--- config.mk ---
export PLATFORM = ihp-sg13g2
export DESIGN_NAME = astar_node_expander
export DESIGN_NICKNAME = d
export VERILOG_FILES = /design/src/rtl/astar_pkg.sv /design/src/rtl/manhattan_heuristic.sv /design/src/rtl/astar_node_expander.sv
export SDC_FILE = /design/constraint.sdc
export NUM_CORES = 1
export LEC_CHECK = 0
export BUFFER_PORTS_ARGS = -buffer_cell sg13g2_buf_2
export CORE_MARGIN = 35
export CORE_UTILIZATION = 39
export DETAILED_ROUTE_END_ITERATION = 8
export PLACE_DENSITY_LB_ADDON = 0.2
export SYNTH_ARGS = -nofsm -noshare
export SYNTH_HDL_FRONTEND = slang
export SYNTH_SLANG_ARGS = --single-unit
--- constraint.sdc ---
create_clock -name CLK -period 3.4 [get_ports CLK]
set_clock_uncertainty 0.2 [all_clocks]
set_input_delay 0.17 -clock CLK [delete_from_list [all_inputs] [get_ports CLK]]
set_output_delay 0.17 -clock CLK [all_outputs]
set_load 0.02 [all_outputs]
--- src/rtl/astar_pkg.sv ---
// Shared types and saturating arithmetic for the A* search datapath.
package astar_pkg;

    localparam int DATA_WIDTH = 32;
    localparam logic [DATA_WIDTH-1:0] MAX_F = 32'hFFFFFFFF;

    typedef enum logic [1:0] {DIR_N, DIR_E, DIR_S, DIR_W} dir_e;
    typedef enum logic [1:0] {IDLE, SCAN, EMIT, DONE} exp_state_e;

    // Addition that clamps at a ceiling instead of wrapping.
    function automatic logic [DATA_WIDTH-1:0] sat_add(
        input logic [DATA_WIDTH-1:0] a,
        input logic [DATA_WIDTH-1:0] b,
        input logic [DATA_WIDTH-1:0] ceil
    );
        logic [DATA_WIDTH:0] s;
        s = {1'b0, a} + {1'b0, b};
        if (s > {1'b0, ceil}) begin
            return ceil;
        end
        return s[DATA_WIDTH-1:0];
    endfunction

endpackage

--- src/rtl/manhattan_heuristic.sv ---
// Manhattan distance between two grid points, zero-extended to DATA_WIDTH.
// Purely combinational; shared with the goal checker.
module manhattan_heuristic #(
    parameter int X_W        = 4,
    parameter int Y_W        = 4,
    parameter int DATA_WIDTH = 32
) (
    input  logic [X_W-1:0]        a_x_i,
    input  logic [Y_W-1:0]        a_y_i,
    input  logic [X_W-1:0]        b_x_i,
    input  logic [Y_W-1:0]        b_y_i,
    output logic [DATA_WIDTH-1:0] h_o
);

    logic [X_W-1:0] dx;
    logic [Y_W-1:0] dy;

    always_comb begin
        dx  = (a_x_i >= b_x_i) ? (a_x_i - b_x_i) : (b_x_i - a_x_i);
        dy  = (a_y_i >= b_y_i) ? (a_y_i - b_y_i) : (b_y_i - a_y_i);
        h_o = DATA_WIDTH'(dx) + DATA_WIDTH'(dy);
    end

endmodule

--- src/rtl/astar_node_expander.sv ---
// Walks the N/E/S/W neighbours of one parent node and enqueues each legal one
// with g+1 and f=g+h; a write holds in EMIT until the queue is ready and not full.
module astar_node_expander
    import astar_pkg::*;
#(
    parameter int                    DATA_WIDTH = 32,
    parameter int                    MAP_WIDTH  = 16,
    parameter int                    MAP_HEIGHT = 16,
    parameter logic [DATA_WIDTH-1:0] MAX_F      = 32'hFFFFFFFF,
    parameter int                    X_W        = $clog2(MAP_WIDTH),
    parameter int                    Y_W        = $clog2(MAP_HEIGHT)
) (
    input  logic                  CLK,
    input  logic                  RST,
    input  logic                  i_valid,
    output logic                  o_ready,
    input  logic [X_W-1:0]        i_node_x,
    input  logic [Y_W-1:0]        i_node_y,
    input  logic [DATA_WIDTH-1:0] i_node_g,
    input  logic [X_W-1:0]        i_goal_x,
    input  logic [Y_W-1:0]        i_goal_y,
    input  logic [3:0]            i_blocked,
    output logic                  o_wrt,
    output logic [DATA_WIDTH-1:0] o_node_f,
    output logic [DATA_WIDTH-1:0] o_node_g,
    output logic [X_W-1:0]        o_node_x,
    output logic [Y_W-1:0]        o_node_y,
    input  logic                  i_ready_enq,
    input  logic                  i_full,
    output logic                  o_done,
    output logic [2:0]            o_count
);

    localparam logic [X_W:0] MAP_W_C = (X_W+1)'(MAP_WIDTH);
    localparam logic [Y_W:0] MAP_H_C = (Y_W+1)'(MAP_HEIGHT);

    exp_state_e            state_q, state_d;
    dir_e                  dir_q, dir_d;
    logic [2:0]            count_q, count_d;
    logic [X_W-1:0]        px_q, px_d, gx_q, gx_d;
    logic [Y_W-1:0]        py_q, py_d, gy_q, gy_d;
    logic [DATA_WIDTH-1:0] pg_q, pg_d;
    logic [3:0]            blk_q, blk_d;
    logic [DATA_WIDTH-1:0] nf_q, nf_d, ng_q, ng_d;
    logic [X_W-1:0]        nx_q, nx_d;
    logic [Y_W-1:0]        ny_q, ny_d;

    logic [X_W:0]          cand_x;
    logic [Y_W:0]          cand_y;
    logic                  skip;
    logic [DATA_WIDTH-1:0] h_val, g_n, f_n;

    // Candidate neighbour for the current direction; coordinates carry one
    // extra bit so the east/south bound tests cannot wrap.
    always_comb begin
        cand_x = {1'b0, px_q};
        cand_y = {1'b0, py_q};
        skip   = blk_q[dir_q];
        case (dir_q)
            DIR_N: begin
                cand_y = {1'b0, py_q} - 1'b1;
                skip   = skip | (py_q == '0);
            end
            DIR_E: begin
                cand_x = {1'b0, px_q} + 1'b1;
                skip   = skip | (cand_x >= MAP_W_C);
            end
            DIR_S: begin
                cand_y = {1'b0, py_q} + 1'b1;
                skip   = skip | (cand_y >= MAP_H_C);
            end
            default: begin
                cand_x = {1'b0, px_q} - 1'b1;
                skip   = skip | (px_q == '0);
            end
        endcase
    end

    manhattan_heuristic #(
        .X_W        (X_W),
        .Y_W        (Y_W),
        .DATA_WIDTH (DATA_WIDTH)
    ) u_heur (
        .a_x_i (cand_x[X_W-1:0]),
        .a_y_i (cand_y[Y_W-1:0]),
        .b_x_i (gx_q),
        .b_y_i (gy_q),
        .h_o   (h_val)
    );

    always_comb begin
        g_n = sat_add(pg_q, DATA_WIDTH'(1), MAX_F);
        f_n = sat_add(g_n, h_val, MAX_F);
    end

    always_comb begin
        state_d = state_q;
        dir_d   = dir_q;
        count_d = count_q;
        px_d    = px_q;
        py_d    = py_q;
        gx_d    = gx_q;
        gy_d    = gy_q;
        pg_d    = pg_q;
        blk_d   = blk_q;
        nf_d    = nf_q;
        ng_d    = ng_q;
        nx_d    = nx_q;
        ny_d    = ny_q;
        case (state_q)
            IDLE: begin
                if (i_valid) begin
                    px_d    = i_node_x;
                    py_d    = i_node_y;
                    pg_d    = i_node_g;
                    gx_d    = i_goal_x;
                    gy_d    = i_goal_y;
                    blk_d   = i_blocked;
                    dir_d   = DIR_N;
                    count_d = '0;
                    state_d = SCAN;
                end
            end
            SCAN: begin
                if (!skip) begin
                    nf_d    = f_n;
                    ng_d    = g_n;
                    nx_d    = cand_x[X_W-1:0];
                    ny_d    = cand_y[Y_W-1:0];
                    state_d = EMIT;
                end else if (dir_q == DIR_W) begin
                    state_d = DONE;
                end else begin
                    dir_d = dir_e'(dir_q + 2'd1);
                end
            end
            EMIT: begin
                if (i_ready_enq && !i_full) begin
                    count_d = count_q + 3'd1;
                    if (dir_q == DIR_W) begin
                        state_d = DONE;
                    end else begin
                        dir_d   = dir_e'(dir_q + 2'd1);
                        state_d = SCAN;
                    end
                end
            end
            default: state_d = IDLE;
        endcase
    end

    always_ff @(posedge CLK) begin
        if (RST) begin
            state_q <= IDLE;
            dir_q   <= DIR_N;
            count_q <= '0;
            px_q    <= '0;
            py_q    <= '0;
            gx_q    <= '0;
            gy_q    <= '0;
            pg_q    <= '0;
            blk_q   <= '0;
            nf_q    <= '1;
            ng_q    <= '1;
            nx_q    <= '0;
            ny_q    <= '0;
        end else begin
            state_q <= state_d;
            dir_q   <= dir_d;
            count_q <= count_d;
            px_q    <= px_d;
            py_q    <= py_d;
            gx_q    <= gx_d;
            gy_q    <= gy_d;
            pg_q    <= pg_d;
            blk_q   <= blk_d;
            nf_q    <= nf_d;
            ng_q    <= ng_d;
            nx_q    <= nx_d;
            ny_q    <= ny_d;
        end
    end

    // All handshake outputs come straight from registers.
    assign o_ready  = (state_q == IDLE);
    assign o_wrt    = (state_q == EMIT);
    assign o_done   = (state_q == DONE);
    assign o_count  = count_q;
    assign o_node_f = nf_q;
    assign o_node_g = ng_q;
    assign o_node_x = nx_q;
    assign o_node_y = ny_q;

endmodule

--- ihp-sg13g2_excerpts/config.mk ---
# Excerpt of ihp-sg13g2/config.mk
# A value set with ?= is a default, which the design's own settings replace.
export DONT_USE_CELLS += \
sg13g2_lgcp_1 \
sg13g2_sighold \
sg13g2_slgcp_1 \
sg13g2_dfrbp_2
export CORE_MARGIN ?= 17.5
export PLACE_DENSITY ?= 0.65
export MIN_ROUTING_LAYER    ?= Metal2
export MAX_ROUTING_LAYER    ?= Metal5
--- ihp-sg13g2_excerpts/tech.lef ---
# Excerpt of ihp-sg13g2/lef/sg13g2_tech.lef
LAYER Metal1
  TYPE ROUTING ;
  DIRECTION HORIZONTAL ;
  PITCH 0.42 ;
  WIDTH 0.16 ;
END Metal1
LAYER Metal2
  TYPE ROUTING ;
  DIRECTION VERTICAL ;
  PITCH 0.48 ;
  WIDTH 0.20 ;
END Metal2
LAYER Metal3
  TYPE ROUTING ;
  DIRECTION HORIZONTAL ;
  PITCH 0.42 ;
  WIDTH 0.20 ;
END Metal3
LAYER Metal4
  TYPE ROUTING ;
  DIRECTION VERTICAL ;
  PITCH 0.48 ;
  WIDTH 0.20 ;
END Metal4
LAYER Metal5
  TYPE ROUTING ;
  DIRECTION HORIZONTAL ;
  PITCH 0.42 ;
  WIDTH 0.20 ;
END Metal5
# Excerpt of ihp-sg13g2/lef/sg13g2_stdcell.lef
SITE CoreSite
  CLASS CORE ;
  SIZE 0.48 BY 3.78 ;
END CoreSite
--- ihp-sg13g2_excerpts/setRC.tcl ---
# Excerpt of ihp-sg13g2/setRC.tcl
# kohm/um and pF/um, for estimates until the routed wires are extracted.
set_layer_rc -layer Metal2 -resistance 2.53519E-03 -capacitance 1.69121E-04
set_layer_rc -layer Metal3 -resistance 1.54329E-03 -capacitance 1.82832E-04
set_layer_rc -layer Metal4 -resistance 6.31424E-04 -capacitance 1.66454E-04
set_layer_rc -layer Metal5 -resistance 6.84051E-04 -capacitance 8.57431E-05
set_wire_rc -signal -resistance 2.07259E-03 -capacitance 1.73072E-04
set_wire_rc -clock -resistance 2.48603E-03 -capacitance 1.44812E-04
--- ihp-sg13g2_excerpts/cells.lib ---
/* Parts of the Liberty data used for synthesis and timing (excerpt, values as in the source).
   Cells: for some kinds of gate, the type with the most instances after synthesis of run 1. Some
   cells of the worst setup path after synthesis of run 1 are included. Some of that path's arcs
   have their delay table, in full. Of an arc's conditions, only those that set its delay on the
   path are kept. Everything else is left out. */
/* ihp-sg13g2/lib/sg13g2_stdcell_typ_1p20V_25C.lib */
library (sg13g2_stdcell_typ_1p20V_25C) {
  delay_model : table_lookup;
  capacitive_load_unit (1,pf);
  leakage_power_unit : "1pW";
  time_unit : "1ns";
  voltage_unit : "1V";
  nom_temperature : 25;
  nom_voltage : 1.2;
  operating_conditions (sg13g2_stdcell_typ_1p20V_25C) {
    process : 1;
    temperature : 25;
    voltage : 1.2;
  }
  lu_table_template (TIMING_DELAY_7x7ds1) {
    variable_1 : input_net_transition;
    variable_2 : total_output_net_capacitance;
  }
  cell (sg13g2_a21oi_1) {
    area : 9.072;
    cell_leakage_power : 114.477;
    pin (Y) {
      direction : "output";
      function : "!((A1*A2)+B1)";
      max_capacitance : 0.3;
    }
    pin (A1) {
      direction : "input";
      capacitance : 0.00301392;
    }
    pin (A2) {
      direction : "input";
      capacitance : 0.00304949;
    }
    pin (B1) {
      direction : "input";
      capacitance : 0.00287829;
    }
  }
  cell (sg13g2_a22oi_1) {
    area : 10.8486;
    pin (Y) {
      direction : "output";
      function : "!((A1*A2)+(B1*B2))";
      max_capacitance : 0.3;
      timing () {
        related_pin : "A1";
        timing_sense : negative_unate;
        timing_type : combinational;
        when : "(A2 * B1)";
        cell_fall (TIMING_DELAY_7x7ds1) {
          index_1 ("0.0186, 0.0966, 0.174, 0.3294, 0.6408, 1.263, 2.5074");
          index_2 ("0.001, 0.0234, 0.039, 0.0648, 0.108, 0.18, 0.3");
          values ( \
            "0.0444888, 0.13967, 0.203851, 0.309468, 0.486088, 0.779738, 1.26916", \
            "0.0760862, 0.181709, 0.246306, 0.351995, 0.528418, 0.822452, 1.31172", \
            "0.0964667, 0.219119, 0.286968, 0.394017, 0.570446, 0.864198, 1.35382", \
            "0.125164, 0.278817, 0.357611, 0.473245, 0.653671, 0.947439, 1.43627", \
            "0.165257, 0.368365, 0.467166, 0.605635, 0.80794, 1.11461, 1.60538", \
            "0.218782, 0.495993, 0.626001, 0.805434, 1.05386, 1.40935, 1.93562", \
            "0.289321, 0.667657, 0.847273, 1.08691, 1.41549, 1.86299, 2.49097" \
          );
        }
      }
    }
    pin (A1) {
      direction : "input";
      capacitance : 0.00310361;
    }
    pin (A2) {
      direction : "input";
      capacitance : 0.00309569;
    }
    pin (B1) {
      direction : "input";
      capacitance : 0.00303787;
    }
    pin (B2) {
      direction : "input";
      capacitance : 0.00301539;
    }
  }
  cell (sg13g2_buf_1) {
    area : 7.2576;
    cell_leakage_power : 110.317;
    pin (X) {
      direction : "output";
      function : "A";
      max_capacitance : 0.3;
      timing () {
        related_pin : "A";
        timing_sense : positive_unate;
        timing_type : combinational;
        cell_fall (TIMING_DELAY_7x7ds1) {
          index_1 ("0.0186, 0.0966, 0.174, 0.3294, 0.6408, 1.263, 2.5074");
          index_2 ("0.001, 0.0234, 0.039, 0.0648, 0.108, 0.18, 0.3");
          values ( \
            "0.0526983, 0.107891, 0.142774, 0.200168, 0.296146, 0.455843, 0.722237", \
            "0.0854813, 0.142136, 0.177085, 0.234525, 0.330515, 0.491617, 0.756459", \
            "0.105421, 0.163464, 0.198522, 0.256115, 0.352066, 0.511884, 0.778005", \
            "0.132725, 0.194589, 0.229552, 0.287209, 0.383192, 0.54323, 0.809102", \
            "0.16867, 0.237272, 0.27227, 0.32979, 0.425438, 0.585066, 0.851331", \
            "0.212305, 0.292907, 0.329177, 0.387075, 0.482603, 0.641712, 0.908017", \
            "0.262584, 0.362418, 0.402889, 0.463657, 0.559591, 0.719389, 0.985341" \
          );
        }
      }
    }
    pin (A) {
      direction : "input";
      capacitance : 0.00226339;
    }
  }
  cell (sg13g2_dfrbpq_1) {
    area : 48.9888;
    cell_leakage_power : 510.516;
    pin (Q) {
      direction : "output";
      function : "IQ";
      max_capacitance : 0.3;
    }
    pin (CLK) {
      direction : "input";
      capacitance : 0.00276968;
    }
    pin (D) {
      direction : "input";
      capacitance : 0.00141962;
    }
    pin (RESET_B) {
      direction : "input";
      capacitance : 0.00508666;
    }
    ff (IQ,IQN) {
      clear : "RESET_B'";
      clocked_on : "CLK";
      next_state : "D";
    }
  }
  cell (sg13g2_mux2_1) {
    area : 18.144;
    pin (X) {
      direction : "output";
      function : "(!S*A0)+(S*A1)";
      max_capacitance : 0.3;
      timing () {
        related_pin : "S";
        timing_sense : negative_unate;
        timing_type : combinational;
        when : "(A0 * !A1)";
        cell_fall (TIMING_DELAY_7x7ds1) {
          index_1 ("0.0186, 0.0966, 0.174, 0.3294, 0.6408, 1.263, 2.5074");
          index_2 ("0.001, 0.0234, 0.039, 0.0648, 0.108, 0.18, 0.3");
          values ( \
            "0.138607, 0.204684, 0.240811, 0.299048, 0.395457, 0.555442, 0.821987", \
            "0.171992, 0.237997, 0.274246, 0.332492, 0.428918, 0.58914, 0.855724", \
            "0.193266, 0.259153, 0.295551, 0.353757, 0.450214, 0.610351, 0.876965", \
            "0.223782, 0.289763, 0.326061, 0.384371, 0.480781, 0.640974, 0.90745", \
            "0.268417, 0.334422, 0.370815, 0.429111, 0.525507, 0.685743, 0.952196", \
            "0.330238, 0.396961, 0.433315, 0.491585, 0.588106, 0.748273, 1.01484", \
            "0.412935, 0.481315, 0.517845, 0.576458, 0.672935, 0.833431, 1.0999" \
          );
        }
      }
    }
    pin (A0) {
      direction : "input";
      capacitance : 0.00278055;
    }
    pin (A1) {
      direction : "input";
      capacitance : 0.00288461;
    }
    pin (S) {
      direction : "input";
      capacitance : 0.00505031;
    }
  }
  cell (sg13g2_nand2_1) {
    area : 7.2576;
    cell_leakage_power : 81.2456;
    pin (Y) {
      direction : "output";
      function : "!(A*B)";
      max_capacitance : 0.3;
    }
    pin (A) {
      direction : "input";
      capacitance : 0.00288593;
    }
    pin (B) {
      direction : "input";
      capacitance : 0.00297812;
    }
  }
  cell (sg13g2_nor2_1) {
    area : 7.2576;
    cell_leakage_power : 82.9235;
    pin (Y) {
      direction : "output";
      function : "!(A+B)";
      max_capacitance : 0.3;
    }
    pin (A) {
      direction : "input";
      capacitance : 0.00304068;
    }
    pin (B) {
      direction : "input";
      capacitance : 0.00291906;
    }
  }
}
### Word level (Yosys, flattened, before mapping)

Index checks and enable logic that the tools add are counted.

| cells by class | value |
|---|---|
| add/sub/neg operators | 13 |
| magnitude comparators | 7 |
| eq/ne operators | 10 |
| mux-type cells | 27 |
| bitwise operators | 5 |
| reductions and logical operators | 14 |

Operator list:

| kind | number |
|---|---|
| 32-bit 2-to-1 mux | 4 |
| 33-bit by 32-bit > comparator with 1-bit output, second input constant | 2 |
| 32-bit by 1-bit adder with 33-bit output, second input constant | 1 |
| 32-bit by 32-bit adder with 33-bit output | 1 |
| 2-bit 2-to-1 mux | 9 |
| 4-bit one-hot mux with 2 select lines | 2 |
| 4-bit subtractor | 4 |
| 2-bit one-hot mux with 3 select lines | 2 |
| 4-bit by 1-bit adder with 5-bit output, second input constant | 2 |
| 5-bit greater-or-equal comparator, second input constant | 2 |
| 2-bit == test, second input constant | 4 |
| 4-bit greater-or-equal comparator | 2 |
| 4-bit zero test | 2 |
| 4-bit 2-to-1 mux | 2 |
| 4-bit by 1-bit subtractor with 4-bit output, second input constant | 2 |
| 3-bit 2-to-1 mux | 2 |
| 3-bit one-hot mux with 2 select lines | 1 |
| 3-bit AND reduction | 2 |
| 4-bit by 4-bit adder with 5-bit output | 1 |
| 2-bit by 1-bit == test with 1-bit output, second input constant | 2 |
| 2-bit zero test | 2 |
| 2-bit inequality test, second input constant | 2 |
| 1-bit bitwise OR | 4 |
| 2-bit AND reduction | 2 |
| 15 further kinds | 17 |

| word-level totals | value |
|---|---|
| register bits after elaboration | 131 |
| input port bits | 57 |
| output and inout bits | 78 |
| word-level logic and storage cells | 89 |

### Depth between registers and ports, before layout

Gate-level depths: netlist of run 1.

| depth | value |
|---|---|
| word-level depth | 10 |
| gate-level depth with buffers | 21 |
| mapped depth without buffers | 15 |

### Cells and area by module

A second synthesis of run 1 with hierarchy kept.

| second synthesis, totals | value |
|---|---|
| cell total of the unflattened synthesis | 1,332 |
| area total of the unflattened synthesis | 17,574.2 um^2 |

Modules (own cells, without submodules):

| module | instances | cells each | area an instance (um^2) | seq. area each (um^2) |
|---|---|---|---|---|
| astar_node_expander | 1 | 1,158 | 15,959.6 | 6,417.5 |
| manhattan_heuristic | 1 | 174 | 1,614.6 | 0.0 |

### Worst setup path after synthesis of run 1

No wires, ideal clock.

| timing path | value |
|---|---|
| kind | flip-flop to flip-flop |
| start point | register px_q[1] |
| end point | register nf_q[28], in the netlist o_node_f[28] |
| setup time | 119 ps |
| arrival | 2,548 ps |
| required time | 3,081 ps |
| setup slack | 533 ps |
| cell stages (with the launch flop) | 22 |
| path buffers | 6 |
| clock period less this slack | 2,867 ps |
| cell sequence | dfrbpq_1 buf_8 nor2b_2 a22oi_1 buf_4 xor2_1 a221oi_1 buf_4 or3_1 nand4_1 nor2_2 a21oi_1 xor2_1 or2_1 buf_1 nand4_1 nand4_1 buf_4 buf_4 nor3_1 mux2_1 a21o_1 |

| between the ends | value |
|---|---|
| word-level cells in the longest chain between the ends | 9 |
| elaborated cells between the ends (all ways) | 19 |
| those cells by class | 6 x add/sub; 3 x order compare; 5 x mux; 3 x bitwise; 2 x reduce/logical |

Ends and longest elaborated chain:

| item | RTL line | source |
|---|---|---|
| from (decl) | astar_node_expander.sv:40 | `logic [X_W-1:0] px_q, px_d, gx_q, gx_d;` |
| from (signal assigned) | astar_node_expander.sv:171 | `px_q <= px_d;` |
| 4-bit by 1-bit subtractor with 4-bit output or 4-bit by 1-bit adder with 5-bit output (tied branches) | astar_node_expander.sv:73, astar_node_expander.sv:65 |  |
| 4-bit one-hot mux with 2 select lines | astar_node_expander.sv:59 | `case (dir_q)` |
| 4-bit subtractor or 4-bit greater-or-equal comparator (tied branches) | manhattan_heuristic.sv:19 | `dx = (a_x_i >= b_x_i) ? (a_x_i - b_x_i) : (b_x_i - a_x_i);` |
| 4-bit 2-to-1 mux | manhattan_heuristic.sv:19 |  |
| 4-bit by 4-bit adder with 5-bit output | manhattan_heuristic.sv:21 | `h_o = DATA_WIDTH'(dx) + DATA_WIDTH'(dy);` |
| 32-bit by 32-bit adder with 33-bit output | astar_pkg.sv:17 | `s = {1'b0, a} + {1'b0, b};` |
| 33-bit by 32-bit > comparator with 1-bit output | astar_pkg.sv:18 | `if (s > {1'b0, ceil}) begin` |
| 1-bit 2-to-1 mux | astar_pkg.sv:18 |  |
| 32-bit 2-to-1 mux | astar_pkg.sv:21 | `return s[DATA_WIDTH-1:0];` |
| to (signal assigned) | astar_node_expander.sv:177 | `nf_q <= nf_d;` |
| to (decl) | astar_node_expander.sv:44 | `logic [DATA_WIDTH-1:0] nf_q, nf_d, ng_q, ng_d;` |

Parallel ways exist; a longest one is shown, timed or not.
A chain may end at the register's enable or synchronous reset.

### Final worst setup path of run 1

| timing path | value |
|---|---|
| start point | register dir_q[1] |
| end point | register nf_q[12], in the netlist o_node_f[12] |

| between the ends | value |
|---|---|
| word-level cells in the longest chain between the ends | 10 |
| elaborated cells between the ends (all ways) | 28 |
| those cells by class | 6 x add/sub; 3 x order compare; 2 x eq/ne; 9 x mux; 5 x bitwise; 3 x reduce/logical |

Ends and longest elaborated chain:

| item | RTL line | source |
|---|---|---|
| from (decl) | astar_node_expander.sv:38 | `dir_e dir_q, dir_d;` |
| from (signal assigned) | astar_node_expander.sv:169 | `dir_q <= dir_d;` |
| 2-bit == test or 2-bit zero test (tied branches) | astar_node_expander.sv:59 |  |
| 2-bit OR reduction (no source line) | n/a |  |
| 4-bit one-hot mux with 2 select lines | astar_node_expander.sv:59 |  |
| 4-bit subtractor or 4-bit greater-or-equal comparator (tied branches) | manhattan_heuristic.sv:19 |  |
| 4-bit 2-to-1 mux | manhattan_heuristic.sv:19 |  |
| 4-bit by 4-bit adder with 5-bit output | manhattan_heuristic.sv:21 |  |
| 32-bit by 32-bit adder with 33-bit output | astar_pkg.sv:17 |  |
| 33-bit by 32-bit > comparator with 1-bit output | astar_pkg.sv:18 |  |
| 1-bit 2-to-1 mux | astar_pkg.sv:18 |  |
| 32-bit 2-to-1 mux | astar_pkg.sv:21 |  |

Parallel ways exist; a longest one is shown, timed or not. The select of a mux whose other input is x is not followed.

### Cells and area after synthesis of run 1, for the excerpt's cell types

Instances and area:

| cell type | number | area (um^2) |
|---|---|---|
| nand2_1 | 194 | 1,408.0 |
| dfrbpq_1 | 131 | 6,417.5 |
| a21oi_1 | 103 | 934.4 |
| nor2_1 | 92 | 667.7 |
| buf_1 | 83 | 602.4 |
| a22oi_1 | 42 | 455.6 |
| mux2_1 | 11 | 199.6 |
| types not in the excerpt (30) | 494 | 5,232.7 |
| all cells | 1,150 | 15,918.0 |

### Worst setup path after synthesis of run 1, arc by arc

No wires, ideal clock.

| start of the path | value |
|---|---|
| kind | flip-flop to flip-flop |
| clock arrival at the launching flip-flop | 0.0000 ns |

Arcs:

| cell type | pins | transitions | input slew (ns) | output load (pF) | arc delay (ns) | output arrival (ns) |
|---|---|---|---|---|---|---|
| dfrbpq_1 | CLK->Q | rise->rise | 0.0000 | 0.0087 | 0.1698 | 0.1698 |
| buf_8 | A->X | rise->rise | 0.0467 | 0.0239 | 0.0785 | 0.2483 |
| nor2b_2 | B_N->Y | rise->rise | 0.0267 | 0.0124 | 0.1161 | 0.3644 |
| a22oi_1 | A1->Y | rise->fall | 0.0692 | 0.0036 | 0.0766 | 0.4410 |
| buf_4 | A->X | fall->fall | 0.0559 | 0.0202 | 0.0938 | 0.5347 |
| xor2_1 | B->X | fall->fall | 0.0315 | 0.0218 | 0.1428 | 0.6775 |
| a221oi_1 | A2->Y | fall->rise | 0.1435 | 0.0039 | 0.1872 | 0.8647 |
| buf_4 | A->X | rise->rise | 0.1218 | 0.0157 | 0.1345 | 0.9992 |
| or3_1 | B->X | rise->rise | 0.0375 | 0.0031 | 0.0777 | 1.0769 |
| nand4_1 | D->Y | rise->fall | 0.0297 | 0.0089 | 0.1496 | 1.2265 |
| nor2_2 | A->Y | fall->rise | 0.1369 | 0.0176 | 0.1284 | 1.3549 |
| a21oi_1 | A1->Y | rise->fall | 0.1064 | 0.0057 | 0.0939 | 1.4488 |
| xor2_1 | A->X | fall->fall | 0.0671 | 0.0101 | 0.1308 | 1.5796 |
| or2_1 | B->X | fall->fall | 0.0841 | 0.0022 | 0.1165 | 1.6961 |
| buf_1 | A->X | fall->fall | 0.0270 | 0.0115 | 0.0822 | 1.7783 |
| nand4_1 | B->Y | fall->rise | 0.0452 | 0.0031 | 0.0475 | 1.8258 |
| nand4_1 | D->Y | rise->fall | 0.0529 | 0.0036 | 0.1147 | 1.9405 |
| buf_4 | A->X | fall->fall | 0.0823 | 0.0176 | 0.1046 | 2.0452 |
| buf_4 | A->X | fall->fall | 0.0305 | 0.0345 | 0.0914 | 2.1366 |
| nor3_1 | A->Y | fall->rise | 0.0410 | 0.0051 | 0.1206 | 2.2572 |
| mux2_1 | S->X | rise->fall | 0.1145 | 0.0028 | 0.1821 | 2.4393 |
| a21o_1 | A2->X | fall->fall | 0.0359 | 0.0014 | 0.1087 | 2.5480 |

| end of the path | value |
|---|---|
| arrival | 2.5480 ns |
| required time | 3.0811 ns |
| setup slack | 0.5332 ns |

==> results of run 1 <==
## what timing repair did
| item | CTS | global route |
|---|---|---|
| setup buffers | 0 | 7 |
| endpoints found under the setup margin | 0 | 28 |
| hold buffers | 62 | 0 |
| hold endpoints to repair | 66 | 0 |
| gates resized for setup | 0 | 8 |
## cells by family (layout without fill, tap and decap cells)
group | Yosys count | after routing | share of synthesized area
muxes | 13 | 13 | 0.01733
buffers and inverters | 164 | 414 | 0.07854
other | 1 | 131 | 0.0004559
DFF | 131 | 131 | 0.4032
AOI/OAI and AO/OA | 262 | 262 | 0.1643
and+or+nand+nor | 524 | 524 | 0.2861
xor gates and xnor gates | 55 | 55 | 0.05015
## report_power, final
group	total, mW	switching [mW]	internal [mW]
clock	1.97	0.576	1.39
sequential	2.37	0.0985	2.27
combinational	1.30	0.761	0.535
total	5.64	1.44	4.20
## cell type report
type / instances / share of cell area
sequential: 131 / 0.3119
inverter: 51 / 0.01349
timing repair buffer: 311 / 0.1518
multi-input combinational: 854 / 0.4027
clock buffer: 49 / 0.07310
tie: 131 / 0.04621
clock inverter: 3 / 0.0007937
## cell usage in the layout (no fill, tap or decap), types with 3 or more instances in the layout
master and count:
nor2_2 3, buf_16 16, xor2_1 19, or4_1 5, or2_1 22, nor2_1 92, nand3b_1 7, and3_1 13
nor2b_2 3, nor4_2 7, mux2_1 10, a21oi_1 103, dfrbpq_1 131, and2_1 27, inv_1 54, nand2b_1 22
a221oi_1 16, buf_8 35, nor3_1 32, and4_1 8, nand4_1 19, nor4_1 5, a21o_1 18, buf_1 101
nor3_2 5, nand3_1 33, a22oi_1 42, xnor2_1 36, or3_1 8, nand2_1 194, dlygate4sd3_1 62, nor2b_1 18
buf_2 145, tiehi 131, o21ai_1 81
## routing by layer
layer   global-route usage  wire length [um]  up-vias
Metal1                   -                 -     4622
Metal2              0.1420             17650     3931
Metal3              0.1304             20550      120
Metal4                   0               753        0
Metal5                   0                 0        -
## how the worst max path moves through the flow
| stage | end | depth (start not counted) | start |
|---|---|---|---|
| 5_1_grt | o_node_f[12]$_SDFFE_PP1P_ | 19 | dir_q[0]$_SDFFE_PP0P_ |
| 6_report | o_node_f[12]$_SDFFE_PP1P_ | 19 | dir_q[1]$_SDFFE_PP0P_ |
| 3_3_place_gp | o_node_f[13]$_SDFFE_PP1P_ | 15 | pg_q[1]$_SDFFE_PP0P_ |
| 4_1_cts | o_node_f[13]$_SDFFE_PP1P_ | 15 | pg_q[1]$_SDFFE_PP0P_ |
| 3_5_place_dp | o_node_f[13]$_SDFFE_PP1P_ | 15 | pg_q[1]$_SDFFE_PP0P_ |
| 2_1_floorplan | o_node_f[28]$_SDFFE_PP1P_ | 21 | px_q[1]$_SDFFE_PP0P_ |
## metrics by stage
step	area [sq um]	setup WS, ns	hold slack [ns]	setup TNS [ns]	util
floorplan	16860	0.5332	0.07576	0	-
global placement	17940	0.09743	0.08770	0	0.4526
detailed placement	17940	0.09535	0.08980	0	0.4526
CTS	20470	0.05065	0.0005463	0	0.5165
global route	20580	-0.02235	0.03937	-0.07477	0.5192
finish	20580	0.1497	0.02611	0	0.5192
## worst reg2reg max path, delay by kind of cell, from the launching register on
kind	cells	stage delay (ns)
AND/OR/NAND/NOR	7	1.00
flip-flops	1	0.22
AO/OA/AOI/OAI	7	0.98
buffers and inverters	4	0.52
multiplexers	1	0.19
==> run_results.csv, run 1 <==
group,metric,value,unit
clock_tree,cts_buffers,49,
worst_setup_path,regToRegSetupSlack,0.15,ns
detailed_routing,drc,0,
worst_setup_path,crit_family,"simple AND/OR/NAND/NOR gates",
grt,overflow,0,
die,die_w,272.0,um
worst_setup_path,max_stage_delay,0.26,ns
placed_design,placed_cells,1409,
grt,grt_usage,0.06797,
outcome,outcome,"complete, but fails checks",
logic_synthesis,synthTopCellsByArea,"dfrbpq_1 40%, nand2_1 8.8%, a21oi_1 5.9%",
worst_hold_path,worst_hold_path.endpoint,"o_count[0]$_SDFFE_PP0P_",
clock_tree,cts-root-buf,"buf_8",
final_layout,antennaDiodeCount,0,
grt,grt_max_degree,17,
logic_synthesis,yosys_warnings,1,
final_layout,seq_area,6418,sq um
clock_tree,clock_latency,0.37,ns
detailed_routing,detail_route.wl_per_cell,25.46,um
placed_design,portBuffers,134,
detailed_routing,avgViaCountPerCell,5.669,
logic_synthesis,synth_cell_type_count,37,
logic_synthesis,ys.flop_type,"dfrbpq_1",
detailed_routing,drtPass1Iterations,4,
worst_setup_path,reg2reg_depth,19,
grt,grt_pass1_vias,9075,
die,fp.dieH,272.0,um
final_layout,layoutNonFillerInstCount,1530,
die,ios,135,
power_and_ir_drop,irDropWorstVdd,0.004792,V
outcome,violations,"fanout limit",
die,start_util,0.4017,
logic_synthesis,synth_common_cells,"194 x nand2_1, 131 x dfrbpq_1, 103 x a21oi_1",
final_layout,drive_above_1_share,0.1431,
worst_setup_path,cp.arrival,3.29,ns
worst_setup_path,cp-end-kind,"register",
clock_tree,cts_max_level,5,
final_layout,syn_to_final_growth,29.25,%
die,dieArea,74000,sq um
logic_synthesis,syn_area,15920,sq um
worst_setup_path,start_kind,"register",
die,core,39630,sq um
placed_design,gp_congestion,0.5254,
logic_synthesis,seq_area_frac_synth,0.4032,
timing,setup-violations-final,0,
logic_synthesis,avgSynthCellArea,13.84,sq um
grt,grt_pass1_wl,58740,um
clock_tree,cts_tree,"built",
timing,tightest_slew,0.3629,ns
power_and_ir_drop,pwr_density_cell,274.0,nW/um^2
worst_hold_path,worstHoldPathCells,5,
detailed_routing,num_vias,8673,
detailed_routing,drt-initial-drc-count,391,
detailed_routing,wirelength,38960,um
worst_setup_path,crit_slowest_cell,"o21ai_1",
clock_tree,clock_sinks,131,
timing,slew-limit-headroom,0.8553,
timing,drv_fanout,1,
worst_setup_path,path_buf_inv,4,
logic_synthesis,synth_seq_cells,131,
worst_setup_path,crit_type,"register to register",
die,nWellTaps,0,
timing,period_share,0.9560,
logic_synthesis,synth_cells,1150,
worst_hold_path,hp-start,"i_full",
timing,slew_violations,0,
clock_tree,path_clk_slew,0.02,ns
timing,hold_viol,0,
timing,timing.final.crit_period,3.250,ns
logic_synthesis,yosysTopAreaCellShare,0.4032,
worst_setup_path,crit_fanout,8,
worst_setup_path,regToRegEndpoint,"o_node_f[12]$_SDFFE_PP1P_",
logic_synthesis,synth.largest_area_cell,"dfrbpq_1",
power_and_ir_drop,p_total,5.638,mW
die,rows,52,
clock_tree,clockBufferDepth,3,
job,maxCapViolations,0,
power_and_ir_drop,power.leakage,1302,nW
detailed_routing,drtAntennaViolNets,0,
grt,antenna_found_initial,0,
placed_design,hpwl,31640,um
worst_hold_path,hp-class,"primary input to register",
final_layout,num-nets-final,1586,
final_layout,multi_input_area,8286,sq um
final_layout,nFillCells,2334,
logic_synthesis,synth.most_common_cell,"nand2_1",
worst_setup_path,cp.required,3.44,ns
worst_setup_path,worstPathCellList,"buf_1, nor2b_2, a22oi_1, o21ai_1, buf_1, a21oi_1, a22oi_1, nand4_1, nor2_2, a221oi_1, o21ai_1, nand3_1, nand4_1, nand4_1, buf_8, buf_2, nor2_2, mux2_1, a22oi_1",
timing,fmax,0.3077,GHz
worst_setup_path,reg2reg_from,"dir_q[1]$_SDFFE_PP0P_",
No activity file was read; power rests on OpenSTA's default activity.
==> run 2: changes to the inputs <==
--- a/config.mk
+++ b/config.mk
@@ -5,10 +5,12 @@
 export SDC_FILE = /design/constraint.sdc
 export NUM_CORES = 1
 export LEC_CHECK = 0
-export BUFFER_PORTS_ARGS = -buffer_cell sg13g2_buf_2
+export CELL_PAD_IN_SITES_DETAIL_PLACEMENT = 1
+export CELL_PAD_IN_SITES_GLOBAL_PLACEMENT = 1
 export CORE_MARGIN = 35
 export CORE_UTILIZATION = 39
 export DETAILED_ROUTE_END_ITERATION = 8
+export DONT_BUFFER_PORTS = 1
 export PLACE_DENSITY_LB_ADDON = 0.2
 export SYNTH_ARGS = -nofsm -noshare
 export SYNTH_HDL_FRONTEND = slang
==> run 2 against run 1 <==
The flow still finishes with violations (fanout limit). Global-route usage up 0.87 points. Via count down 1.3%. Clock power about the same. Critical path depth unchanged. Largest power group unchanged. Register-to-register slack better by 0.03 ns. First-iteration DRC count is 8.2% lower. Sequential share of layout area up 0.30 points.
==> run_results.csv, run 2 (synthesized netlist as in run 1, its figures left out) <==
group,metric,value,unit
detailed_routing,wirelength,43700,um
detailed_routing,drtPass1Iterations,4,
timing,period_share,0.9458,
timing,setup-violations-final,0,
job,maxCapViolations,0,
clock_tree,cts_max_level,5,
detailed_routing,detail_route.wl_per_cell,29.83,um
detailed_routing,drt-initial-drc-count,359,
grt,antenna_found_initial,0,
timing,drv_fanout,1,
detailed_routing,drtAntennaViolNets,0,
final_layout,num-nets-final,1521,
detailed_routing,drc,0,
detailed_routing,num_vias,8564,
timing,fmax,0.3110,GHz
worst_setup_path,crit_slowest_cell,"a221oi_1",
final_layout,syn_to_final_growth,28.21,%
detailed_routing,metal4_length,583,um
power_and_ir_drop,power_frac_comb,0.209,
power_and_ir_drop,intPower,4.194,mW
worst_setup_path,cp.arrival,3.26,ns
final_layout,layout_commonest_cell,"nand2_1",
timing,tightest_slew,0.3655,ns
placed_design,portBuffers,0,
timing,slew-limit-headroom,0.8542,
clock_tree,clockBufferDepth,3,
worst_setup_path,path_buf_inv,4,
placed_design,hpwl,33080,um
worst_setup_path,start_kind,"register",
die,fp.dieH,272.0,um
detailed_routing,wl_metal3,22000,um
grt,grt_max_degree,55,
power_and_ir_drop,pwr_density_cell,278.0,nW/um^2
placed_design,gp_congestion,0.5246,
die,dieArea,74000,sq um
clock_tree,cts_buffers,49,
final_layout,drive_above_1_share,0.06894,
final_layout,fin_area,20410,sq um
power_and_ir_drop,switching_share,0.2607,
placed_design,place_area,16710,sq um
power_and_ir_drop,power.leakage,1188,nW
worst_hold_path,hp-class,"primary input to register",
die,rows,52,
outcome,outcome,"complete, but fails checks",
placed_design,placed_cells,1273,
outcome,violations,"fanout limit",
grt,grt_usage,0.07667,
worst_setup_path,crit_type,"register to register",
clock_tree,clock_latency,0.37,ns
grt,grt_pass1_wl,65490,um
power_and_ir_drop,clkPwrFrac,0.352,
timing,hold_viol,0,
worst_setup_path,cp-end-kind,"register",
worst_setup_path,max_stage_delay,0.26,ns
clock_tree,cts-root-buf,"buf_8",
clock_tree,cts_tree,"built",
worst_setup_path,crit_family,"simple AND/OR/NAND/NOR gates",
detailed_routing,avgViaCountPerCell,5.846,
clock_tree,clock_sinks,131,
die,start_util,0.4017,
die,core,39630,sq um
power_and_ir_drop,p_total,5.674,mW
final_layout,antennaDiodeCount,0,
grt,grt_pass1_vias,9271,
power_and_ir_drop,p_sw,1.480,mW
clock_tree,path_clk_slew,0.03,ns
worst_setup_path,cp.required,3.45,ns
grt,overflow,0,
detailed_routing,drt-metal2-wl,21110,um
power_and_ir_drop,pwr-share-seq,0.439,
timing,slew_violations,0,
final_layout,layoutNonFillerInstCount,1465,
die,ios,135,
final_layout,mostFrequentLayoutCells,"193 x nand2_1, 131 x tiehi, 126 x dfrbpq_1",
die,die_w,272.0,um
worst_setup_path,crit_fanout,8,
die,nWellTaps,0,
worst_setup_path,worstPathCellList,"buf_1, buf_2, nand3_1, a21o_1, nand3_1, a221oi_1, or3_1, nand4_1, nor2_2, a221oi_1, o21ai_1, nand3_1, nand4_1, nand4_1, buf_8, buf_2, nor4_1, xor2_1, a22oi_1",
timing,timing.final.crit_period,3.216,ns
power_and_ir_drop,irDropWorstVdd,0.006703,V
## run 2: changes by cell type in the layout (fill, tap and decap cells not counted), moves of 4 or more
| cell | before | now |
|---|---|---|
| buf_1 | 101 | 109 |
| buf_4 | 1 | 5 |
| buf_2 | 145 | 14 |
| dfrbpq_1 | 131 | 126 |
| dlygate4sd3_1 | 62 | 116 |
| dfrbpq_2 | 0 | 5 |
## run 2: final cells by class
| type | instances | area, sq um |
|---|---|---|
| multi-input combinational | 854 | 8303 |
| clock inverter | 3 | 16.33 |
| clock buffer | 49 | 1504 |
| inverter | 51 | 277.6 |
| timing repair buffer | 246 | 2932 |
| sequential | 131 | 6427 |
| fill | 2760 | 19220 |
| tie | 131 | 950.7 |
## run 2: routing by layer
metal   part of all wire  vias to the layer above  global-route usage
Metal4             0.013                        0           0.0001155
Metal2              0.48                     3964              0.1697
Metal3              0.50                       92              0.1393
Metal5                 0                        -                   0
Metal1                 -                     4508                   -
## run 2: worst paths after layout
kind	from	to	slack (ns)	depth (start not counted)
setup / recovery	dir_q[1]$_SDFFE_PP0P_	o_node_f[23]$_SDFFE_PP1P_	0.18	19
hold / removal	RST	pg_q[28]$_SDFFE_PP0P_	0.05	2
setup reg to reg	dir_q[1]$_SDFFE_PP0P_	o_node_f[23]$_SDFFE_PP1P_	0.18	19
hold reg to reg	o_node_f[19]$_SDFFE_PP1P_	o_node_f[19]$_SDFFE_PP1P_	0.17	2
## run 2: stage by stage
| stage | hold slack (ns) | TNS (ns) | setup WS (ns) | util |
|---|---|---|---|---|
| detailed placement | 0.08381 | -0.03670 | -0.01904 | 0.4217 |
| global route | 0.09867 | -0.07198 | -0.01885 | 0.5151 |
| floorplan | 0.07576 | 0 | 0.5332 | - |
| finish | 0.04818 | 0 | 0.1842 | 0.5151 |
| CTS | 0.03994 | 0 | 0.005340 | 0.5085 |
| global placement | 0.07853 | 0 | 0.04503 | 0.4217 |
## run 2: power by group through the flow
stage | registers (mW) | clock network, mW | logic, mW
final | 2.49 | 2.00 | 1.19
after global routing | 2.53 | 2.10 | 1.32
after CTS | 2.51 | 2.02 | 1.14
after detailed placement | 2.52 | 0 | 1.03
after global placement | 2.52 | 0 | 1.00
after floorplan | 2.42 | 0 | 0.835
## run 2: what timing repair did
action | in CTS | in global routing
setup endpoints to repair | 3 | 27
resized for setup | 0 | 25
hold endpoints to repair | 81 | 0
hold buffers | 116 | 0
setup buffers | 3 | 16
pin swaps | 1 | 21
==> run 3: changes to the inputs <==
--- a/config.mk
+++ b/config.mk
@@ -9,9 +9,11 @@
 export CELL_PAD_IN_SITES_GLOBAL_PLACEMENT = 1
 export CORE_MARGIN = 35
 export CORE_UTILIZATION = 39
+export CTS_CLUSTER_DIAMETER = 60
 export DETAILED_ROUTE_END_ITERATION = 8
 export DONT_BUFFER_PORTS = 1
 export PLACE_DENSITY_LB_ADDON = 0.2
+export SETUP_SLACK_MARGIN = 0.2
 export SYNTH_ARGS = -nofsm -noshare
 export SYNTH_HDL_FRONTEND = slang
 export SYNTH_SLANG_ARGS = --single-unit
==> constraint.sdc (replaced) <==
create_clock -name CLK -period 3.4 [get_ports CLK]
set_clock_uncertainty 0.2 [all_clocks]
set_input_delay 0.34 -clock CLK [delete_from_list [all_inputs] [get_ports CLK]]
set_output_delay 0.34 -clock CLK [all_outputs]
set_load 0.02 [all_outputs]
==> run 3 against run 2 <==
The flow finishes with violations (hold timing, fanout limit). Final area is 1.1% higher. Via count is 1.2% higher. Final cell count is 1.6% higher. Setup slack better by 0.027 ns. Sequential cell count stayed put. Register-to-register slack better by 0.03 ns. Global-route usage hardly changed. Critical path depth is 2 higher. Total power is 0.95% higher. Clock power hardly changed. Critical path type unchanged. Largest cell class unchanged. Largest power group unchanged. Highest routed layer unchanged.
==> run_results.csv, run 3 (synthesized netlist as in run 1, its figures left out) <==
group,metric,value,unit
timing,slew-limit-headroom,0.8401,
grt,antenna_found_initial,0,
worst_setup_path,start_kind,"register",
timing,drv_fanout,1,
final_layout,drive_above_1_share,0.07863,
die,dieArea,74000,sq um
worst_setup_path,crit_fanout,8,
timing,setup_slack,0.2117,ns
die,fp.dieH,272.0,um
timing,setup-violations-final,0,
final_layout,layoutNonFillerInstCount,1488,
detailed_routing,drc,0,
timing,fmax,0.3136,GHz
placed_design,dp_slack,-0.01904,ns
outcome,violations,"hold timing, fanout limit",
timing,fin_tns_setup,0,ns
clock_tree,clockBufferDepth,3,
clock_tree,cts_buffers,49,
grt,overflow,0,
detailed_routing,wirelength,44210,um
die,ios,135,
grt,grt_pass1_vias,9273,
power_and_ir_drop,switching_share,0.2619,
worst_setup_path,cp.arrival,3.23,ns
worst_setup_path,worstPathCellList,"buf_2, nor2b_2, a22oi_1, xor2_1, a221oi_1, buf_2, buf_2, o21ai_1, nand4_1, nor2_2, buf_1, a21oi_1, xor2_1, a21o_1, nand4_1, nand4_1, buf_8, nor4_2, buf_2, mux2_1, a22oi_1",
power_and_ir_drop,pwr-share-seq,0.435,
final_layout,nFillCells,2766,
clock_tree,clock_sinks,131,
placed_design,portBuffers,0,
die,start_util,0.4017,
worst_setup_path,crit_family,"simple AND/OR/NAND/NOR gates",
clock_tree,clock_latency,0.37,ns
clock_tree,path_clk_slew,0.03,ns
detailed_routing,drt-initial-drc-count,387,
placed_design,placed_cells,1273,
final_layout,syn_to_final_growth,29.62,%
worst_setup_path,cpMostUsedCell,"buf_2",
power_and_ir_drop,clkPwrFrac,0.348,
timing,rsz0062_at_grt,"yes",
final_layout,mostFrequentLayoutCells,"194 x nand2_1, 134 x buf_1, 131 x tiehi",
worst_hold_path,hp-class,"primary input to register",
timing,holdWs,-0.004744,ns
outcome,outcome,"complete, but fails checks",
grt,grt_max_degree,60,
detailed_routing,drtAntennaViolNets,0,
timing,period_share,0.9377,
timing,tightest_slew,0.4009,ns
clock_tree,cts_tree,"built",
final_layout,fin_area,20640,sq um
timing,slew_violations,0,
power_and_ir_drop,p_total,5.728,mW
power_and_ir_drop,pwr_density_cell,277.6,nW/um^2
placed_design,place_area,16710,sq um
placed_design,gp_congestion,0.5246,
final_layout,num-nets-final,1544,
clock_tree,cts-root-buf,"buf_8",
die,core,39630,sq um
clock_tree,cts_max_level,5,
final_layout,fin_util,0.5207,
detailed_routing,drtPass1Iterations,4,
timing,hold_viol,1,
grt,grt_pass1_wl,65310,um
worst_setup_path,max_stage_delay,0.23,ns
worst_setup_path,crit_type,"register to register",
worst_setup_path,path_buf_inv,6,
placed_design,hpwl,33080,um
power_and_ir_drop,irDropWorstVdd,0.01000,V
die,die_w,272.0,um
detailed_routing,detail_route.wl_per_cell,29.71,um
final_layout,layout_commonest_cell,"nand2_1",
worst_setup_path,cp.required,3.44,ns
detailed_routing,avgViaCountPerCell,5.822,
detailed_routing,num_vias,8663,
die,nWellTaps,0,
timing,timing.final.crit_period,3.188,ns
power_and_ir_drop,intPower,4.227,mW
job,maxCapViolations,0,
worst_setup_path,crit_slowest_cell,"dfrbpq_2",
worst_setup_path,cp-end-kind,"register",
power_and_ir_drop,p_sw,1.500,mW
grt,grt_usage,0.07644,
final_layout,antennaDiodeCount,0,
power_and_ir_drop,power.leakage,1174,nW
die,rows,52,
power_and_ir_drop,power_frac_comb,0.217,
## run 3: what timing repair did
item,in CTS,in global routing
setup buffers,10,43
gates cloned,0,0
hold endpoints to repair,74,1
resized for setup,9,38
hold buffers,106,1
pin swaps,13,41
setup endpoints to repair,25,32
## run 3: power groups by stage
stage,clock (mW),sequential [mW],combinational (mW)
floorplan,0,2.42,0.835
global placement,0,2.52,1.00
detailed placement,0,2.52,1.03
CTS,2.02,2.51,1.15
global route,2.10,2.53,1.38
finish,1.99,2.49,1.24
## run 3: worst paths after layout
check	startpoint	endpoint	slack, ns	cells past startpoint
setup / recovery	dir_q[1]$_SDFFE_PP0P_	o_node_f[20]$_SDFFE_PP1P_	0.21	21
hold / removal	RST	o_node_f[15]$_SDFFE_PP1P_	-0.005	3
setup reg to reg	dir_q[1]$_SDFFE_PP0P_	o_node_f[20]$_SDFFE_PP1P_	0.21	21
hold reg to reg	o_node_f[22]$_SDFFE_PP1P_	o_node_f[22]$_SDFFE_PP1P_	0.17	2
## run 3: per-layer routing
metal / GRT usage / vias to the layer above / wire length (um)
Metal1: - / 4543 / -
Metal2: 0.1675 / 3997 / 21350
Metal3: 0.1398 / 123 / 21990
Metal4: 0.0006932 / 0 / 866
Metal5: 0 / - / 0
## run 3: final cells by class
class                           count  area [sq um]  share of cell area
Timing Repair Buffer              269          3108              0.1506
Clock buffer                       49          1504             0.07289
Multi-Input combinational cell    854          8350              0.4046
Inverter                           51         277.6             0.01345
Sequential cell                   131          6428              0.3115
Clock inverter                      3         16.33           0.0007913
Tie cell                          131         950.7             0.04607
## run 3: worst min-delay path: cells and delay by family
family | cells | cell delay [ns]
AOI/OAI and AO/OA | 2 | 0.12
and+or+nand+nor | 1 | 0.04
